**src/rtl/isa_pkg.sv**
```systemverilog
// Instruction-set constants shared by the image writer and the decode path:
// opcodes, kind codes, field positions and the field-to-word encoder.
package isa_pkg;

    localparam logic [3:0] OP_R  = 4'b0001;
    localparam logic [3:0] OP_I  = 4'b0010;
    localparam logic [3:0] OP_BR = 4'b1000;
    localparam logic [3:0] OP_J  = 4'b0100;
    localparam logic [3:0] OP_LD = 4'b1100;
    localparam logic [3:0] OP_ST = 4'b0011;

    typedef enum logic [2:0] {
        KIND_R  = 3'd0,
        KIND_I  = 3'd1,
        KIND_BR = 3'd2,
        KIND_J  = 3'd3,
        KIND_LD = 3'd4,
        KIND_ST = 3'd5
    } kind_t;

    localparam int WORD_W    = 24;
    localparam int OPC_LSB   = 20;
    localparam int FA_LSB    = 16;
    localparam int FB_LSB    = 12;
    localparam int FC_LSB    = 8;
    localparam int IMM_I_LSB = 4;
    localparam int FUNCT_LSB = 0;

    typedef enum logic [1:0] {
        ST_IDLE,
        ST_RUN,
        ST_DRAIN,
        ST_DONE
    } state_t;

    function automatic logic kind_legal(input logic [2:0] kind);
        return kind <= 3'd5;
    endfunction

    // Field A/B carry rd/rs, rs/rt or rt/base depending on the kind.
    function automatic logic [WORD_W-1:0] encode(input logic [2:0]  kind,
                                                 input logic [3:0]  ra,
                                                 input logic [3:0]  rb,
                                                 input logic [3:0]  rc,
                                                 input logic [3:0]  funct,
                                                 input logic [19:0] imm);
        logic [WORD_W-1:0] w;
        w = '0;
        case (kind_t'(kind))
            KIND_R: begin
                w[OPC_LSB +: 4]   = OP_R;
                w[FA_LSB +: 4]    = ra;
                w[FB_LSB +: 4]    = rb;
                w[FC_LSB +: 4]    = rc;
                w[FUNCT_LSB +: 4] = funct;
            end
            KIND_I: begin
                w[OPC_LSB +: 4]   = OP_I;
                w[FA_LSB +: 4]    = ra;
                w[FB_LSB +: 4]    = rb;
                w[IMM_I_LSB +: 8] = imm[7:0];
                w[FUNCT_LSB +: 4] = funct;
            end
            KIND_BR: begin
                w[OPC_LSB +: 4] = OP_BR;
                w[FA_LSB +: 4]  = ra;
                w[FB_LSB +: 4]  = rb;
                w[11:0]         = imm[11:0];
            end
            KIND_J: begin
                w[OPC_LSB +: 4] = OP_J;
                w[19:0]         = imm;
            end
            KIND_LD, KIND_ST: begin
                w[OPC_LSB +: 4] = (kind_t'(kind) == KIND_LD) ? OP_LD : OP_ST;
                w[FA_LSB +: 4]  = ra;
                w[FB_LSB +: 4]  = rb;
                w[11:0]         = imm[11:0];
            end
            default: w = '0;
        endcase
        return w;
    endfunction

endpackage

```
**src/rtl/instr_image_writer_if.sv**
```systemverilog
// Field-bundle input handshake and instruction-memory write port of the
// image writer; slave is the writer's view, master the producer/memory view.
interface instr_image_writer_if #(
    parameter int AW = 8
);
    logic          in_valid;
    logic          in_ready;
    logic [2:0]    in_kind;
    logic [3:0]    in_ra;
    logic [3:0]    in_rb;
    logic [3:0]    in_rc;
    logic [3:0]    in_funct;
    logic [19:0]   in_imm;
    logic          in_last;

    logic          mem_we;
    logic [AW-1:0] mem_addr;
    logic [23:0]   mem_wdata;
    logic          mem_ready;

    modport slave (
        input  in_valid, in_kind, in_ra, in_rb, in_rc, in_funct, in_imm, in_last,
        output in_ready,
        output mem_we, mem_addr, mem_wdata,
        input  mem_ready
    );

    modport master (
        output in_valid, in_kind, in_ra, in_rb, in_rc, in_funct, in_imm, in_last,
        input  in_ready,
        input  mem_we, mem_addr, mem_wdata,
        output mem_ready
    );
endinterface

```
**src/rtl/sync_fifo.sv**
```systemverilog
// Single-clock FIFO with wrap-bit pointers; exposes the head and the entry
// behind it so the consumer can preload its next output word.
module sync_fifo #(
    parameter int DEPTH = 4,
    parameter int WIDTH = 24
) (
    input  logic                   clk,
    input  logic                   rst,
    input  logic                   push,
    input  logic [WIDTH-1:0]       wdata,
    input  logic                   pop,
    output logic [WIDTH-1:0]       head,
    output logic [WIDTH-1:0]       head_next,
    output logic                   full,
    output logic                   empty,
    output logic [$clog2(DEPTH):0] level
);
    localparam int PW = $clog2(DEPTH);

    logic [WIDTH-1:0] mem [DEPTH];
    logic [PW:0]      wr_ptr;
    logic [PW:0]      rd_ptr;
    logic [PW-1:0]    rd_idx_next;

    assign level       = wr_ptr - rd_ptr;
    assign empty       = (wr_ptr == rd_ptr);
    assign full        = (level == (PW+1)'(DEPTH));
    assign rd_idx_next = rd_ptr[PW-1:0] + 1'b1;
    assign head        = mem[rd_ptr[PW-1:0]];
    assign head_next   = mem[rd_idx_next];

    // NOTE: sequential state uses non-blocking assignments so every flop samples pre-edge values.
    always_ff @(posedge clk or posedge rst) begin
        if (rst) begin
            wr_ptr <= '0;
            rd_ptr <= '0;
        end else begin
            if (push && !full)
                wr_ptr <= wr_ptr + 1'b1;
            if (pop && !empty)
                rd_ptr <= rd_ptr + 1'b1;
        end
    end

    // NOTE: storage is deliberately not reset; only entries between the pointers are ever read.
    always_ff @(posedge clk) begin
        if (push && !full)
            mem[wr_ptr[PW-1:0]] <= wdata;
    end

endmodule

```
**src/rtl/instr_image_writer.sv**
```systemverilog
// Packs instruction field bundles into 24-bit words and writes them to
// consecutive instruction-memory addresses through a small FIFO.
module instr_image_writer
    import isa_pkg::*;
#(
    parameter int AW    = 8,
    parameter int DEPTH = 4
) (
    input  logic                 clk,
    input  logic                 rst,
    input  logic                 start,
    input  logic [AW-1:0]        start_addr,
    instr_image_writer_if.slave  bus,
    output logic                 busy,
    output logic                 done,
    output logic                 err,
    output logic [AW:0]          count
);
    localparam int LW = $clog2(DEPTH) + 1;

    state_t            state, state_nxt;
    logic              accept, legal, push, pop;
    logic              fifo_full, fifo_empty;
    logic [LW-1:0]     fifo_level;
    logic [WORD_W-1:0] enc_word, fifo_head, fifo_head_next, head_data;
    logic              head_vld;

    logic              mem_we_q;
    logic [AW-1:0]     mem_addr_q;
    logic [WORD_W-1:0] mem_wdata_q;

    assign bus.in_ready = (state == ST_RUN) && !fifo_full;
    assign accept       = bus.in_valid && bus.in_ready;
    assign legal        = kind_legal(bus.in_kind);
    assign push         = accept && legal;
    assign pop          = mem_we_q && bus.mem_ready;
    assign enc_word     = encode(bus.in_kind, bus.in_ra, bus.in_rb, bus.in_rc,
                                 bus.in_funct, bus.in_imm);

    sync_fifo #(
        .DEPTH (DEPTH),
        .WIDTH (WORD_W)
    ) u_fifo (
        .clk       (clk),
        .rst       (rst),
        .push      (push),
        .wdata     (enc_word),
        .pop       (pop),
        .head      (fifo_head),
        .head_next (fifo_head_next),
        .full      (fifo_full),
        .empty     (fifo_empty),
        .level     (fifo_level)
    );

    always_ff @(posedge clk or posedge rst) begin
        if (rst)
            state <= ST_IDLE;
        else
            state <= state_nxt;
    end

    // NOTE: every output of a combinational block gets a default first, otherwise a latch is inferred.
    always_comb begin
        state_nxt = state;
        busy      = 1'b0;
        done      = 1'b0;
        case (state)
            ST_IDLE: begin
                if (start)
                    state_nxt = ST_RUN;
            end
            ST_RUN: begin
                busy = 1'b1;
                if (accept && bus.in_last)
                    state_nxt = ST_DRAIN;
            end
            ST_DRAIN: begin
                busy = 1'b1;
                if (fifo_empty && !mem_we_q)
                    state_nxt = ST_DONE;
            end
            ST_DONE: begin
                done      = 1'b1;
                state_nxt = ST_IDLE;
            end
            default: state_nxt = ST_IDLE;
        endcase
    end

    // The write registers always mirror the FIFO head as it will be after this
    // edge, which gives one-cycle accept-to-write latency and full throughput.
    always_comb begin
        head_vld  = 1'b0;
        head_data = fifo_head;
        if (pop) begin
            if (fifo_level > LW'(1)) begin
                head_vld  = 1'b1;
                head_data = fifo_head_next;
            end else if (push) begin
                head_vld  = 1'b1;
                head_data = enc_word;
            end
        end else if (!fifo_empty) begin
            head_vld  = 1'b1;
            head_data = fifo_head;
        end else if (push) begin
            head_vld  = 1'b1;
            head_data = enc_word;
        end
    end

    always_ff @(posedge clk or posedge rst) begin
        if (rst) begin
            mem_we_q    <= 1'b0;
            mem_addr_q  <= '0;
            mem_wdata_q <= '0;
            count       <= '0;
            err         <= 1'b0;
        end else begin
            mem_we_q <= head_vld;
            if (head_vld)
                mem_wdata_q <= head_data;
            if (state == ST_IDLE && start) begin
                mem_addr_q <= start_addr;
                count      <= '0;
                err        <= 1'b0;
            end else begin
                if (pop) begin
                    mem_addr_q <= mem_addr_q + 1'b1;
                    if (count != '1)
                        count <= count + 1'b1;
                end
                if (accept && !legal)
                    err <= 1'b1;
            end
        end
    end

    assign bus.mem_we    = mem_we_q;
    assign bus.mem_addr  = mem_addr_q;
    assign bus.mem_wdata = mem_wdata_q;

endmodule

```
**src/flat_wrapper.sv**
```systemverilog
// flat-port wrapper written by rule: the top's interface ports become plain ports
module instr_image_writer_flat import isa_pkg::*;
#(
    parameter int AW    = 8,
    parameter int DEPTH = 4
)
  (clk, rst, start, start_addr, busy, done, err, count, bus_in_valid, bus_in_kind, bus_in_ra, bus_in_rb, bus_in_rc, bus_in_funct, bus_in_imm, bus_in_last, bus_in_ready, bus_mem_we, bus_mem_addr, bus_mem_wdata, bus_mem_ready);
  instr_image_writer_if #(.AW(AW)) bus_i ();
  input  logic clk;
  input  logic rst;
  input  logic start;
  input  logic [AW-1:0] start_addr;
  output logic busy;
  output logic done;
  output logic err;
  output logic [AW:0] count;
  input wire logic [$bits(bus_i.in_valid)-1:0] bus_in_valid;
  input wire logic [$bits(bus_i.in_kind)-1:0] bus_in_kind;
  input wire logic [$bits(bus_i.in_ra)-1:0] bus_in_ra;
  input wire logic [$bits(bus_i.in_rb)-1:0] bus_in_rb;
  input wire logic [$bits(bus_i.in_rc)-1:0] bus_in_rc;
  input wire logic [$bits(bus_i.in_funct)-1:0] bus_in_funct;
  input wire logic [$bits(bus_i.in_imm)-1:0] bus_in_imm;
  input wire logic [$bits(bus_i.in_last)-1:0] bus_in_last;
  output wire logic [$bits(bus_i.in_ready)-1:0] bus_in_ready;
  output wire logic [$bits(bus_i.mem_we)-1:0] bus_mem_we;
  output wire logic [$bits(bus_i.mem_addr)-1:0] bus_mem_addr;
  output wire logic [$bits(bus_i.mem_wdata)-1:0] bus_mem_wdata;
  input wire logic [$bits(bus_i.mem_ready)-1:0] bus_mem_ready;
  assign bus_i.in_valid = bus_in_valid;
  assign bus_i.in_kind = bus_in_kind;
  assign bus_i.in_ra = bus_in_ra;
  assign bus_i.in_rb = bus_in_rb;
  assign bus_i.in_rc = bus_in_rc;
  assign bus_i.in_funct = bus_in_funct;
  assign bus_i.in_imm = bus_in_imm;
  assign bus_i.in_last = bus_in_last;
  assign bus_in_ready = bus_i.in_ready;
  assign bus_mem_we = bus_i.mem_we;
  assign bus_mem_addr = bus_i.mem_addr;
  assign bus_mem_wdata = bus_i.mem_wdata;
  assign bus_i.mem_ready = bus_mem_ready;
  instr_image_writer #(.AW(AW), .DEPTH(DEPTH)) u_core (.clk(clk), .rst(rst), .start(start), .start_addr(start_addr), .bus(bus_i), .busy(busy), .done(done), .err(err), .count(count));
endmodule
```
**config.mk**
```make
export PLATFORM = asap7
export DESIGN_NAME = instr_image_writer_flat
export DESIGN_NICKNAME = d
export VERILOG_FILES = /design/src/rtl/isa_pkg.sv /design/src/rtl/instr_image_writer_if.sv /design/src/rtl/sync_fifo.sv /design/src/rtl/instr_image_writer.sv /design/src/flat_wrapper.sv
export SDC_FILE = /design/constraint.sdc
export NUM_CORES = 1
export LEC_CHECK = 0
export BUFFER_PORTS_ARGS = -buffer_cell BUFx2_ASAP7_75t_R
export CORE_UTILIZATION = 60
export CORNER = BC
export CTS_CLUSTER_DIAMETER = 50
export CTS_CLUSTER_SIZE = 12
export DETAILED_ROUTE_END_ITERATION = 8
export GPL_TIMING_DRIVEN = 0
export PLACE_DENSITY_LB_ADDON = 0.12
export SLEW_MARGIN = 20
export SYNTH_ARGS = -nofsm -noshare
export SYNTH_HDL_FRONTEND = slang
export SYNTH_HIERARCHICAL = 1
export SYNTH_MINIMUM_KEEP_SIZE = 0
export SYNTH_SLANG_ARGS = --single-unit
```
**constraint.sdc**
```tcl
# times in ps, capacitances in fF
create_clock -name clk -period 410 [get_ports clk]
set_input_delay 0 -clock clk [delete_from_list [all_inputs] [get_ports clk]]
set_output_delay 0 -clock clk [all_outputs]
set_load 3 [all_outputs]
```
==> qor.csv, run 1 <==
stage,metric,value,unit
timing,Final min period,397,ps
routing,final WL,3.28,mm
timing,final-report hold violation count,0,
routing,WL/cell,2.32,microns
setup_path,"Req. time, crit path",469,ps
timing,Final setup violation count,0,
layout,Fill cells,1104,
global_route,number of global-route vias before repair,9817,
clock_tree,CTS tree,built,
status,status,"finished, final reports clean",
timing,worst rel slew slack,0.502,
clock_tree,"CTS clk-pin slew, worst paths",14,ps
timing,worst-margin pin slew,159,ps
synth,"Cell Area, Synth",131,sq um
timing,fin crit share,0.968,
layout,FF/Latch Area,47.3,sq um
synth,Synth Instances,1044,
setup_path,Worst setup startpoint,u_core/u_fifo/rd_ptr[0],
clock_tree,"Clk Latency, worst-skew pair",65,ps
timing,RSZ-0062 raised after global routing,false,
flow_run,max_cap viols,0,
layout,synthesis-to-layout area growth,18.4,%
layout,area of the multi-input gates,68.5,sq um
setup_path,Worst setup EP type,flop,
layout,ANT cells,0,
global_route,global-route wire length before repair,5.04,mm
timing,Setup Skew,5.56,ps
setup_path,worst flop-to-flop path startpoint,u_core/u_fifo/rd_ptr[0],
placement,Inst Count DP,1297,
power_and_ir_drop,peak supply drop,11.4,mV
die,starting utilization of the core area,0.609,
clock_tree,Clock Sinks,147,
clock_tree,CTS H-tree depth,4,
die,standard-cell rows,54,
setup_path,"Buf+Inv Stages, Crit Path",8,
synth,Cell variety after synth,40,
global_route,GRT Util Overall,0.141,
timing,worst hold slack,3.56,ps
power_and_ir_drop,Leak,92.8,nW
global_route,largest net degree at the start of global routing,46,
synth,Mean Syn Cell Area,0.125,sq um
setup_path,CP Launch Type,flop,
synth,Synth Flop Type,DFFHQNx1,
synth,Synth async-reset ratio,0.347,
clock_tree,Clock Path Buffers,2,
layout,final non-filler cell total,1416,
setup_path,critical path class,flop to flop,
setup_path,Crit path max-delay family,buffers and inverters,
min_path,Hold Path Class,input port to flop,
layout,Final nets,1349,
synth,yosys warns,34,
die,I/O Pins,99,
layout,Final Cell Area,155,sq um
die,Die Y,16.8,microns
placement,placed instance area,143,sq um
setup_path,crit-path most repeated cell,INVx1,
clock_tree,CTS root buf,BUFx4,
routing,Initial DRC Count,278,
setup_path,critical-path cell list,"BUFx6f, INVx1, BUFx5, NAND2x1, FAx1, INVx1, OR2x2, BUFx6f, BUFx3, NOR2x1, INVx1, AND5x2, AND3x2, OAI21x1, BUFx3, AO21x1",
setup_path,Crit Path Max Fanout,19,
timing,Setup TNS Final,0,ps
routing,DR vias,10900,
setup_path,CP Depth,16,
layout,"Core Util, Final",0.721,
synth,Seq cells post-synth,147,
placement,Final Wtd Congestion,0.585,
routing,Vias/cell,7.70,
setup_path,depth of the most critical reg-to-reg path,16,
global_route,gr ovfl total,0,
timing,fin. max-slew vios,0,
die,Die ar.,281,sq um
setup_path,Worst EP arrival,456,ps
setup_path,FF-to-FF End,u_core/u_fifo/mem[3][20],
layout,share of post-route cells with drive strength above 1,0.494,
timing,fmax,2520,MHz
setup_path,max incr delay on CP,42,ps
routing,DRT Pass-1 Iters,4,
synth,"Seq/Total Area, Yosys",0.362,
routing,Final ANT Viol Nets,0,
setup_path,Worst path slowest cell,DFFASRHQNx1,
clock_tree,CTS Buf Count,17,
die,Die W,16.8,microns
placement,Detailed Place HPWL,2.31,mm
placement,PortBufs,96,
die,CORE AREA,215,sq um
power_and_ir_drop,power per cell area,28900,nW/um^2
setup_path,Critical Path End,u_core/u_fifo/mem[3][20],
setup_path,r2r setup slk,13,ps
routing,DR DRC count,0,
## worst min-delay path: cells and delay by family
| kind | cells | cell delay, ps |
|---|---|---|
| simple gates | 1 | 17 |
| buf+inv | 1 | 10 |
| compound gates | 3 | 52 |
## placed cells by master, fill, tap and decap left out, types with 2 or more instances in the layout
master	n
AND2x2	43
AND3x1	27
AND3x2	4
AO21x1	125
AO21x2	60
AO221x1	26
AO22x1	16
AOI21x1	5
BUFx10	16
BUFx2	243
BUFx3	13
BUFx6f	16
CKINVDCx5p33	2
DFFASRHQNx1	51
DFFHQNx1	96
INVx1	155
INVx2	2
INVx3	5
INVx4	3
INVx5	5
NAND2x1	77
NOR2x1	8
OA211x2	149
OA21x2	38
OA22x2	21
OAI21x1	7
OR3x1	4
OR4x1	6
OR5x1	2
TIEHIx1	51
XNOR2x2	14
XOR2x2	3
## metal layers
metal	GRT usage	vias to the layer above	wire length [microns]
M7	0	-	0
M5	0.0268	2	60
M6	0	0	2
M2	0.331	5833	1190
M1	-	4090	-
M3	0.285	891	1560
M4	0.0434	92	465
## Yosys cell counts (all sizes together) (14+ instances only)
| cell | count | share of area |
|---|---|---|
| AND2 | 43 | 0.029 |
| AND3 | 31 | 0.021 |
| AO21 | 185 | 0.13 |
| AO22 | 16 | 0.016 |
| AO221 | 26 | 0.029 |
| BUF | 91 | 0.061 |
| DFFASRHQN | 51 | 0.15 |
| DFFHQN | 96 | 0.21 |
| INV | 158 | 0.053 |
| NAND2 | 78 | 0.053 |
| OA21 | 38 | 0.030 |
| OA211 | 149 | 0.13 |
| OA22 | 21 | 0.023 |
| XNOR2 | 14 | 0.017 |
## stage by stage
stage               power, mW  setup slack, ps
floorplan                3.44             25.8
global placement         3.86            -28.1
detailed placement       3.88            -29.3
CTS                      4.44            0.838
global route             4.60             6.16
finish                   4.48             13.0
## cell families (layout without fill, tap and decap cells)
group / Yosys count / count (layout) / synth area share
adder cells (fa/ha/maj): 1 / 1 / 0.00156
XOR/XNOR: 18 / 18 / 0.0222
flip-flops: 147 / 147 / 0.362
buffers and inverters: 249 / 464 / 0.115
AND/OR/NAND/NOR: 177 / 177 / 0.124
other: 2 / 51 / 0.000668
AO/OA/AOI/OAI: 450 / 450 / 0.376
## layout make-up
class / count / area share
clock inverter: 14 / 0.0110
tap: 108 / 0.0203
sequential: 147 / 0.305
inverter: 158 / 0.0450
multi-input combinational: 646 / 0.442
buffer: 90 / 0.0520
clock buffer: 18 / 0.0222
tie: 51 / 0.0144
timing repair buffer: 184 / 0.0874
## state kept, by name (all words and copies together), names as in the netlist
name and flops:
u_core/state 2, u_core/u_fifo/rd_ptr 3, u_core/bus.mem_wdata 24, u_core/u_fifo/mem 96, u_core/count 9, u_core/bus.mem_we 1
u_core/err 1, u_core/u_fifo/wr_ptr 3, u_core/bus.mem_addr 8
## report_power, final
part           internal, mW  total, mW  switching [mW]
clock                 0.257      0.503           0.246
sequential            0.973       1.12           0.151
combinational          1.36       2.86            1.50
## how the worst min path moves through the flow
stage / slack (ps) / depth (start not counted) / from / to
floorplan: -2 / 1 / rst / u_core/u_fifo/rd_ptr[0]
global placement: 10 / 2 / rst / u_core/u_fifo/wr_ptr[0]
detailed placement: 11 / 2 / rst / u_core/u_fifo/wr_ptr[0]
CTS: 0.4 / 5 / bus_mem_ready / u_core/count[5]
global route: 2 / 5 / bus_in_ra[3] / u_core/bus.mem_wdata[19]
finish: 4 / 5 / bus_in_rc[3] / u_core/bus.mem_wdata[11]
## what timing repair did
| item | CTS | global route |
|---|---|---|
| setup buffers | 4 | 1 |
| setup endpoints to repair | 102 | 107 |
| resized for setup | 5 | 6 |
| hold buffers | 78 | 5 |
| hold endpoints to repair | 126 | 5 |
| pin swaps | 1 | 0 |
No activity file was read; power rests on OpenSTA's default activity.
==> inputs of run 2 (changes only) <==
--- a/config.mk
+++ b/config.mk
@@ -6,13 +6,14 @@
 export NUM_CORES = 1
 export LEC_CHECK = 0
 export BUFFER_PORTS_ARGS = -buffer_cell BUFx2_ASAP7_75t_R
+export CORE_ASPECT_RATIO = 1.4
 export CORE_UTILIZATION = 60
 export CORNER = BC
 export CTS_CLUSTER_DIAMETER = 50
 export CTS_CLUSTER_SIZE = 12
 export DETAILED_ROUTE_END_ITERATION = 8
 export GPL_TIMING_DRIVEN = 0
-export PLACE_DENSITY_LB_ADDON = 0.12
+export PLACE_DENSITY = 0.82
 export SLEW_MARGIN = 20
 export SYNTH_ARGS = -nofsm -noshare
 export SYNTH_HDL_FRONTEND = slang
==> qor.csv, run 2 (synthesized netlist as in run 1, its figures left out) <==
stage,metric,value,unit
status,status,"finished, final reports clean",
power_and_ir_drop,Leak,94.0,nW
routing,DR vias,11000,
timing,Final min period,398,ps
placement,Final Wtd Congestion,0.613,
layout,ANT cells,0,
min_path,hold_sp,bus_in_imm[8],
global_route,global-route wire length before repair,5.15,mm
setup_path,max incr delay on CP,42,ps
setup_path,r2r setup slk,12,ps
timing,Final setup violation count,0,
die,CORE AREA,215,sq um
routing,WL/cell,2.35,microns
global_route,M2 usage,0.297,
setup_path,Worst path slowest cell,DFFASRHQNx1,
global_route,gr ovfl total,0,
layout,area of the multi-input gates,68.5,sq um
power_and_ir_drop,net switching power,1.87,mW
layout,FF/Latch Area,47.3,sq um
power_and_ir_drop,power share of the clock group,0.126,
power_and_ir_drop,Switching Share,0.411,
clock_tree,CTS H-tree depth,4,
routing,Initial DRC Count,303,
routing,M4 wire length,427,microns
timing,fin. max-slew vios,0,
die,Die ar.,282,sq um
setup_path,FF-to-FF End,u_core/u_fifo/wr_ptr[2],
setup_path,Worst setup startpoint,u_core/u_fifo/rd_ptr[0],
setup_path,Worst EP arrival,447,ps
setup_path,Crit Path Max Fanout,19,
placement,Detailed Place HPWL,2.41,mm
die,Die W,14.5,microns
flow_run,max_cap viols,0,
min_path,worst hold endpoint,u_core/bus.mem_wdata[8],
power_and_ir_drop,Final Power,4.56,mW
global_route,M4 Usage GRT,0.0336,
routing,final WL,3.37,mm
clock_tree,CTS Buf Count,17,
timing,final-report hold violation count,0,
setup_path,critical-path cell list,"BUFx6f, INVx1, BUFx5, NAND2x1, FAx1, INVx1, OR2x2, BUFx6f, BUFx3, NOR2x1, INVx1, AND5x2, AND3x2, OAI21x1, BUFx3, XOR2x2",
setup_path,CP Launch Type,flop,
power_and_ir_drop,internal power,2.69,mW
power_and_ir_drop,power per cell area,29200,nW/um^2
timing,worst-margin pin slew,153,ps
routing,M3 wire length,1.82,mm
timing,Setup Skew,4.38,ps
placement,placed instance area,144,sq um
global_route,busiest layer in global routing,M3,
routing,Vias/cell,7.65,
layout,Fill cells,1133,
routing,DRT M2 WL,1.04,mm
power_and_ir_drop,Comb pwr share,0.627,
layout,synthesis-to-layout area growth,19.1,%
routing,DRT Pass-1 Iters,4,
setup_path,worst flop-to-flop path startpoint,u_core/u_fifo/rd_ptr[0],
power_and_ir_drop,peak supply drop,9.45,mV
clock_tree,Clock Path Buffers,2,
setup_path,"Req. time, crit path",459,ps
clock_tree,CTS root buf,BUFx4,
power_and_ir_drop,sequential power share,0.247,
die,I/O Pins,99,
die,Die Y,19.5,microns
timing,fmax,2510,MHz
setup_path,crit-path most repeated cell,INVx1,
timing,fin crit share,0.972,
setup_path,depth of the most critical reg-to-reg path,16,
global_route,largest net degree at the start of global routing,46,
placement,PortBufs,96,
routing,DR DRC count,0,
setup_path,critical path class,flop to flop,
layout,Largest register FFs,96,
layout,"most common cell after layout, fill and taps aside",BUFx2,
timing,worst rel slew slack,0.521,
routing,Final ANT Viol Nets,0,
setup_path,Worst setup EP type,flop,
clock_tree,CTS tree,built,
layout,Final Cell Area,156,sq um
min_path,Hold Path Class,input port to flop,
die,standard-cell rows,64,
layout,"Core Util, Final",0.726,
layout,Final nets,1347,
global_route,number of global-route vias before repair,10100,
clock_tree,"CTS clk-pin slew, worst paths",12,ps
global_route,GR Layer Usage M3,0.327,
layout,most frequent cells in the layout,"BUFx2, INVx1, OA211x2",
die,starting utilization of the core area,0.610,
clock_tree,Clock Sinks,147,
clock_tree,"Clk Latency, worst-skew pair",63,ps
min_path,worst hold stages,4,
timing,RSZ-0062 raised after global routing,false,
global_route,GRT Util Overall,0.144,
layout,share of post-route cells with drive strength above 1,0.492,
[run 2: cell count changes in the layout (fill, tap and decap cells not counted), moves of 4 or more]
cell / previous run / this run
BUFx12: 0 / 4
BUFx3: 13 / 17
INVx5: 5 / 0
BUFx2: 243 / 238
BUFx8: 0 / 5
[run 2: worst max-delay path: cells and delay by family (launching register included)]
kind            cells  cell delay [ps]
xor+xnor            1               23
flops               1               42
fa+ha+maj           1               33
simple gates        5              116
compound gates      1               23
buf+inv             8              136
[run 2: final cells by class]
type / instances / share of cell area
Clock inverter: 5 / 0.00262
Tie cell: 51 / 0.0143
Tap cell: 128 / 0.0239
Inverter: 158 / 0.0447
Clock buffer: 27 / 0.0337
Timing Repair Buffer: 182 / 0.0860
Multi-Input combinational cell: 646 / 0.440
Sequential cell: 147 / 0.304
Buffer: 90 / 0.0516
[run 2: through the flow]
stage          cells  hold slack, ps  setup TNS [ps]  worst slack (ps)
2_1_floorplan   1093           -2.38               0              25.8
3_3_place_gp    1317            10.5           -1089             -23.2
6_report        1434            1.01               0              11.6
5_1_grt         1434           0.809               0              3.09
3_5_place_dp    1317            11.5           -1282             -26.1
4_1_cts         1431           0.426               0              3.45
[run 2: how the worst max path moves through the flow]
| stage | endpoint | slack [ps] | cells past startpoint |
|---|---|---|---|
| after floorplan | u_core/u_fifo/mem[3][10] | 26 | 17 |
| after global placement | u_core/u_fifo/mem[3][17] | -23 | 17 |
| after detailed placement | u_core/u_fifo/mem[3][7] | -26 | 17 |
| after CTS | u_core/u_fifo/wr_ptr[2] | 3 | 16 |
| after global routing | u_core/u_fifo/wr_ptr[2] | 3 | 16 |
| final | u_core/u_fifo/wr_ptr[2] | 12 | 16 |
[run 2: timing repair]
action / 4_1_cts / 5_1_grt
setup buffers: 8 / 1
hold endpoints to repair: 114 / 2
gates resized for setup: 3 / 5
setup endpoints to repair: 100 / 104
hold buffers: 75 / 2
pin swaps: 1 / 0
[run 2: power by group through the flow]
stage / clock network [mW] / logic, mW / registers [mW]
floorplan: 0 / 2.32 / 1.12
global placement: 0 / 2.73 / 1.14
global route: 0.593 / 2.94 / 1.14
finish: 0.575 / 2.86 / 1.13
CTS: 0.576 / 2.81 / 1.12
detailed placement: 0 / 2.75 / 1.14
[run 2: metal layers]
metal	share of wire	up-vias
M1	-	4086
M2	0.31	5906
M4	0.13	80
M7	0	-
M5	0.026	0
M3	0.54	902
M6	0	0
